===== config.mk =====
export PLATFORM = ihp-sg13g2
export DESIGN_NAME = delay_line_ctrl_flat
export DESIGN_NICKNAME = d
export VERILOG_FILES = /design/src/rtl/delay_line_pkg.sv /design/src/rtl/delay_line_ctrl_if.sv /design/src/rtl/delay_line_ctrl.sv /design/src/flat_wrapper.sv
export SDC_FILE = /design/constraint.sdc
export NUM_CORES = 1
export LEC_CHECK = 0
export BUFFER_PORTS_ARGS = -buffer_cell sg13g2_buf_2
export CORE_UTILIZATION = 60
export CTS_CLUSTER_DIAMETER = 30
export DETAILED_ROUTE_END_ITERATION = 16
export PLACE_DENSITY = 0.83
export SLEW_MARGIN = 30
export SYNTH_ARGS = -nofsm -noshare
export SYNTH_HDL_FRONTEND = slang
export SYNTH_SLANG_ARGS = --single-unit

===== constraint.sdc =====
create_clock -name clk -period 2.5 [get_ports clk]
set_input_delay 0.5 -clock clk [delete_from_list [all_inputs] [get_ports clk]]
set_output_delay 0.5 -clock clk [all_outputs]
set_load 0.03 [all_outputs]

===== src/rtl/delay_line_pkg.sv =====
// Shared types and constants for the delay-line flow controller.
package delay_line_pkg;

  typedef enum logic [1:0] {
    StIdle  = 2'd0,
    StFill  = 2'd1,
    StFull  = 2'd2,
    StFlush = 2'd3
  } state_e;

  localparam int unsigned DefaultDepth = 20000;
  localparam logic [7:0]  Bubble       = 8'h00;

endpackage


===== src/rtl/delay_line_ctrl_if.sv =====
// Streaming, control and shift-register signals of the delay-line controller.
interface delay_line_ctrl_if
  import delay_line_pkg::*;
#(
  parameter int unsigned DEPTH = DefaultDepth,
  parameter int unsigned CW    = $clog2(DEPTH + 1)
);
  logic          hold;
  logic          clear;
  logic          flush_req;
  logic          in_valid;
  logic          in_ready;
  logic [7:0]    in_data;
  logic          out_valid;
  logic          out_ready;
  logic [7:0]    out_data;
  logic          sr_shift_en;
  logic [7:0]    sr_data_in;
  logic [7:0]    sr_data_out;
  logic [CW-1:0] occupancy;
  state_e        state;
  logic          flush_done;

  modport master (
    output hold, clear, flush_req, in_valid, in_data, out_ready,
    input  in_ready, out_valid, out_data, occupancy, state, flush_done
  );

  modport slave (
    input  hold, clear, flush_req, in_valid, in_data, out_ready, sr_data_out,
    output in_ready, out_valid, out_data, occupancy, state, flush_done, sr_shift_en, sr_data_in
  );

  modport line (
    input  sr_shift_en, sr_data_in,
    output sr_data_out
  );
endinterface


===== src/rtl/delay_line_ctrl.sv =====
// Valid/ready flow controller for a DEPTH-stage shift-register delay line,
// with a bubble-injecting flush that drains the remaining valid bytes.
module delay_line_ctrl
  import delay_line_pkg::*;
#(
  parameter int unsigned DEPTH = DefaultDepth,
  parameter int unsigned CW    = $clog2(DEPTH + 1)
) (
  input logic              clk,
  input logic              rst,
  delay_line_ctrl_if.slave bus
);
  localparam logic [CW-1:0] DepthC = CW'(DEPTH);

  state_e        r_state, w_state_d;
  logic [CW-1:0] r_occ, w_occ_d;
  logic [CW-1:0] r_lead, w_lead_d;
  logic          r_flush_done, w_flush_done_d;
  logic [CW:0]   w_top;
  logic          w_full, w_top_full;
  logic          w_in_ready, w_out_valid, w_shift, w_push;

  // Valid bytes occupy stages [lead, lead+occ-1]; top is one past the block.
  assign w_top      = {1'b0, r_lead} + {1'b0, r_occ};
  assign w_full     = (r_occ == DepthC);
  assign w_top_full = (w_top == {1'b0, DepthC});

  always_comb begin
    w_state_d      = r_state;
    w_occ_d        = r_occ;
    w_lead_d       = r_lead;
    w_flush_done_d = 1'b0;
    w_in_ready     = 1'b0;
    w_out_valid    = 1'b0;
    w_shift        = 1'b0;
    w_push         = 1'b0;

    if (bus.clear) begin
      w_state_d = StIdle;
      w_occ_d   = '0;
      w_lead_d  = '0;
    end else if (!bus.hold) begin
      if (r_state == StFlush) begin
        w_out_valid = w_top_full && (r_occ != '0);
        w_shift     = !w_top_full || bus.out_ready;
        if (w_shift) begin
          w_lead_d = r_lead + 1'b1;
        end
        if (w_top_full && bus.out_ready && (r_occ != '0)) begin
          w_occ_d = r_occ - 1'b1;
        end
        if (w_occ_d == '0) begin
          w_state_d      = StIdle;
          w_lead_d       = '0;
          w_flush_done_d = 1'b1;
        end
      end else begin
        // A pop only rides along with a push, so the block stays contiguous.
        w_in_ready  = !bus.flush_req && (!w_full || bus.out_ready);
        w_out_valid = w_full && bus.in_valid && !bus.flush_req;
        w_push      = bus.in_valid && w_in_ready;
        w_shift     = w_push;
        if (w_push && !w_full) begin
          w_occ_d = r_occ + 1'b1;
        end
        if (bus.flush_req) begin
          if (r_occ == '0) begin
            w_flush_done_d = 1'b1;
          end else begin
            w_state_d = StFlush;
          end
        end else if (w_occ_d == '0) begin
          w_state_d = StIdle;
        end else if (w_occ_d == DepthC) begin
          w_state_d = StFull;
        end else begin
          w_state_d = StFill;
        end
      end
    end

    if (rst) begin
      w_in_ready  = 1'b0;
      w_out_valid = 1'b0;
      w_shift     = 1'b0;
    end
  end

  always_ff @(posedge clk or posedge rst) begin
    if (rst) begin
      r_state      <= StIdle;
      r_occ        <= '0;
      r_lead       <= '0;
      r_flush_done <= 1'b0;
    end else begin
      r_state      <= w_state_d;
      r_occ        <= w_occ_d;
      r_lead       <= w_lead_d;
      r_flush_done <= w_flush_done_d;
    end
  end

  assign bus.in_ready    = w_in_ready;
  assign bus.out_valid   = w_out_valid;
  assign bus.out_data    = bus.sr_data_out;
  assign bus.sr_shift_en = w_shift;
  assign bus.sr_data_in  = (r_state == StFlush) ? Bubble : bus.in_data;
  assign bus.occupancy   = r_occ;
  assign bus.state       = r_state;
  assign bus.flush_done  = r_flush_done;

  a_top_bound: assert property (@(posedge clk) disable iff (rst) w_top <= {1'b0, DepthC});
  a_no_underflow: assert property (@(posedge clk) disable iff (rst)
    (r_state == StFlush) |-> (r_occ != '0));
endmodule

===== src/flat_wrapper.sv =====
// flat-port wrapper written by rule: the top's interface ports become plain ports
module delay_line_ctrl_flat import delay_line_pkg::*;
#(
  parameter int unsigned DEPTH = DefaultDepth,
  parameter int unsigned CW    = $clog2(DEPTH + 1)
)
  (clk, rst, bus_hold, bus_clear, bus_flush_req, bus_in_valid, bus_in_data, bus_out_ready, bus_sr_data_out, bus_in_ready, bus_out_valid, bus_out_data, bus_occupancy, bus_state, bus_flush_done, bus_sr_shift_en, bus_sr_data_in);
  delay_line_ctrl_if #(.DEPTH(DEPTH), .CW(CW)) bus_i ();
  input logic clk;
  input logic rst;
  input wire logic [$bits(bus_i.hold)-1:0] bus_hold;
  input wire logic [$bits(bus_i.clear)-1:0] bus_clear;
  input wire logic [$bits(bus_i.flush_req)-1:0] bus_flush_req;
  input wire logic [$bits(bus_i.in_valid)-1:0] bus_in_valid;
  input wire logic [$bits(bus_i.in_data)-1:0] bus_in_data;
  input wire logic [$bits(bus_i.out_ready)-1:0] bus_out_ready;
  input wire logic [$bits(bus_i.sr_data_out)-1:0] bus_sr_data_out;
  output wire logic [$bits(bus_i.in_ready)-1:0] bus_in_ready;
  output wire logic [$bits(bus_i.out_valid)-1:0] bus_out_valid;
  output wire logic [$bits(bus_i.out_data)-1:0] bus_out_data;
  output wire logic [$bits(bus_i.occupancy)-1:0] bus_occupancy;
  output wire logic [$bits(bus_i.state)-1:0] bus_state;
  output wire logic [$bits(bus_i.flush_done)-1:0] bus_flush_done;
  output wire logic [$bits(bus_i.sr_shift_en)-1:0] bus_sr_shift_en;
  output wire logic [$bits(bus_i.sr_data_in)-1:0] bus_sr_data_in;
  assign bus_i.hold = bus_hold;
  assign bus_i.clear = bus_clear;
  assign bus_i.flush_req = bus_flush_req;
  assign bus_i.in_valid = bus_in_valid;
  assign bus_i.in_data = bus_in_data;
  assign bus_i.out_ready = bus_out_ready;
  assign bus_i.sr_data_out = bus_sr_data_out;
  assign bus_in_ready = bus_i.in_ready;
  assign bus_out_valid = bus_i.out_valid;
  assign bus_out_data = bus_i.out_data;
  assign bus_occupancy = bus_i.occupancy;
  assign bus_state = bus_i.state;
  assign bus_flush_done = bus_i.flush_done;
  assign bus_sr_shift_en = bus_i.sr_shift_en;
  assign bus_sr_data_in = bus_i.sr_data_in;
  delay_line_ctrl #(.DEPTH(DEPTH), .CW(CW)) u_core (.clk(clk), .rst(rst), .bus(bus_i));
endmodule

==> qor.csv <==
metric,value,unit
status,finished with violations,
violations,negative setup slack,
cts_hold_buf,0,
yosysUniqueCellTypes,35,
drive_gt1_share,13.36,%
firstDrtPassIters,5,
fill_cells,611,
synth-seq-cells,33,
synth_seq_area_share,23.29,%
place_ws,38.23,ps
track_usage,12.00,%
finalClockSkew,8.079,ps
cts_tree,built,
r2r-end,u_core.bus.occupancy[4],
hp-class,flop to flop,
maxCapViolCount,0,
numCtsBuffers,9,
ios,60,
cp.arrival,2060,ps
vias_per_cell,7.206,
synth_cells,581,
drc,0,
dieHeight,142.6,um
die_x,142.6,um
rows,28,
grt_pass1_vias,4346,
finalCritPeriodShare,102.6,%
p_leak,0.2556,uW
gp_congestion,0.6028,
relSlewSlack,82.68,%
crit_path_start_kind,flop,
vdd_drop_max,2.070,mV
synthesis.nets,604,
clk_latency,230,ps
hold_viol_final,0,
worst_slew_pin_slew,434.3,ps
antenna_found_initial,0,
powerDensity,145.0,nW/um^2
start_util,61.27,%
drv_fanout,0,
maxSlewViolCount,0,
startpoint,u_core.bus.occupancy[1],
worst_hold_slack,369.4,ps
cp-end-kind,output pin,
crit_fanout,4,
core_area,11330,um^2
vias,4907,
drt_wl_total,17770,um
grt_max_degree,9,
clock_tree.buffer_depth,2,
n_tap_cell,0,
cts_root_buf,buf_4,
htree_num_levels,3,
grt-ovfl-total,0,
num-nets-final,699,
reg2reg_from,u_core.bus.occupancy[1],
hold_start,u_core.r_lead[14],
antenna_cells,0,
clkTransAtPathRegs,40,ps
finalWorstSetupSlack,-63.87,ps
cp-endpoint,bus_out_valid,
wl_per_cell,26.09,um
syn-cell-area,6942,um^2
io_buffers,43,
required,2000,ps
yosys_most_used_dff,dfrbpq_1,
period_needed,2564,ps
max_freq,0.3900,GHz
drt-initial-drc-count,737,
synth_area_per_cell,11.95,um^2
clkSinkCount,33,
dieArea,20320,um^2
grt_pass1_wl,27960,um
place_hpwl,13570,um
worstSetupPathType,flop to output pin,
antenna_left,0,
r2r_cells,13,
syn2layout_area_growth,11.66,%
rrSetupSlack,90,ps
rsz0062_at_grt,yes,
setup_violations,2,
synth-warning-count,1,
-- worst min path at each step --
stage / end / slack [ps] / depth (start not counted)
after floorplan: u_core.r_lead[3] / 360 / 3
after global placement: u_core.r_lead[14] / 340 / 2
after detailed placement: u_core.r_lead[14] / 350 / 2
after CTS: u_core.r_lead[14] / 360 / 2
after global routing: u_core.r_lead[14] / 400 / 2
final: u_core.r_lead[14] / 370 / 2
-- final cells by class --
type | instances | area [um^2] | area share, %
clock buffer | 9 | 130.6 | 1.685
clock inverter | 7 | 38.10 | 0.4916
inverter | 30 | 165.1 | 2.130
multi-input combinational | 455 | 4574 | 59.01
sequential | 33 | 1635 | 21.09
timing repair buffer | 147 | 1208 | 15.59
-- cell families after synthesis --
kind of cell | Yosys count | synth area share (%)
AO/OA/AOI/OAI | 140 | 20.17
XOR/XNOR | 21 | 4.391
buffers and inverters | 93 | 11.48
flip-flops | 33 | 23.29
multiplexers | 10 | 2.614
AND/OR/NAND/NOR | 284 | 38.06
-- flip-flops by register name (all words and copies together), names as in the netlist --
signal                 count
u_core.bus.occupancy      15
u_core.bus.state           2
u_core.bus.flush_done      1
u_core.r_lead             15
-- metrics by stage --
stage	TNS (ps)	util, %	cell area (um^2)	cells	power (uW)
global route	-636.4	68.42	7751	681	1164
CTS	-7.060	66.66	7552	661	1120
global placement	0	63.81	7229	632	832.7
detailed placement	0	63.81	7229	632	835.5
finish	-84.64	68.42	7751	681	1124
floorplan	0	-	6949	581	813.3
-- cell usage in the layout (no fill, tap or decap), types with 13 or more instances in the layout --
master and n:
buf_1 94, a21oi_1 57, nor2_1 52, buf_2 48, nand2_1 43, o21ai_1 40
inv_1 36, nor3_1 28, nand3_1 26, and2_1 25, dfrbpq_1 23, nand4_1 22
a22oi_1 20, nor4_1 16, or3_1 13
-- timing repair --
action | 4_1_cts | 5_1_grt
pin swaps | 8 | 14
gates cloned | 0 | 0
gates resized for setup | 17 | 12
setup buffers | 13 | 21
setup endpoints to repair | 2 | 32
-- synthesized netlist by cell type, types with 3 or more instances --
cell | count | area (um^2)
nor2b_1 | 7 | 63.50
nand2b_1 | 12 | 108.9
nand3_1 | 26 | 235.9
nor2_1 | 54 | 391.9
nor4_1 | 17 | 185.1
or3_1 | 13 | 165.1
and4_1 | 5 | 72.58
mux2_1 | 10 | 181.4
dfrbpq_1 | 33 | 1617
a22oi_1 | 20 | 217.0
and3_1 | 6 | 76.20
buf_8 | 4 | 94.35
xor2_1 | 9 | 130.6
nand4_1 | 22 | 239.5
a21oi_1 | 59 | 535.2
xnor2_1 | 12 | 174.2
buf_1 | 47 | 341.1
nand3b_1 | 7 | 88.91
a221oi_1 | 9 | 130.6
inv_1 | 30 | 163.3
or4_1 | 4 | 58.06
buf_2 | 7 | 63.50
a21o_1 | 11 | 139.7
nand2_1 | 46 | 333.8
o21ai_1 | 40 | 362.9
buf_4 | 3 | 43.55
or2_1 | 5 | 45.36
nor3_1 | 28 | 254.0
and2_1 | 26 | 235.9
-- report_power, final --
group	switching (uW)	internal, uW
clock network	148	140
registers	2.42	718
logic	75.1	39.4
-- worst max-delay path: stages, from the launching register on --
cell and delay, ps:
dfrbpq_2 220, a22oi_1 100, o21ai_1 170, a22oi_1 140, a221oi_1 230, mux2_1 220, a221oi_1 150, and4_2 260
nand3_1 130, a21oi_2 110, buf_8 100
-- metal layers --
| layer | global-route usage (%) | wire length, um |
|---|---|---|
| Metal5 | 0 | 17 |
| Metal4 | 1.337 | 2300 |
| Metal3 | 16.77 | 7149 |
| Metal2 | 31.83 | 8302 |
Power figures use the tool's default switching activity.
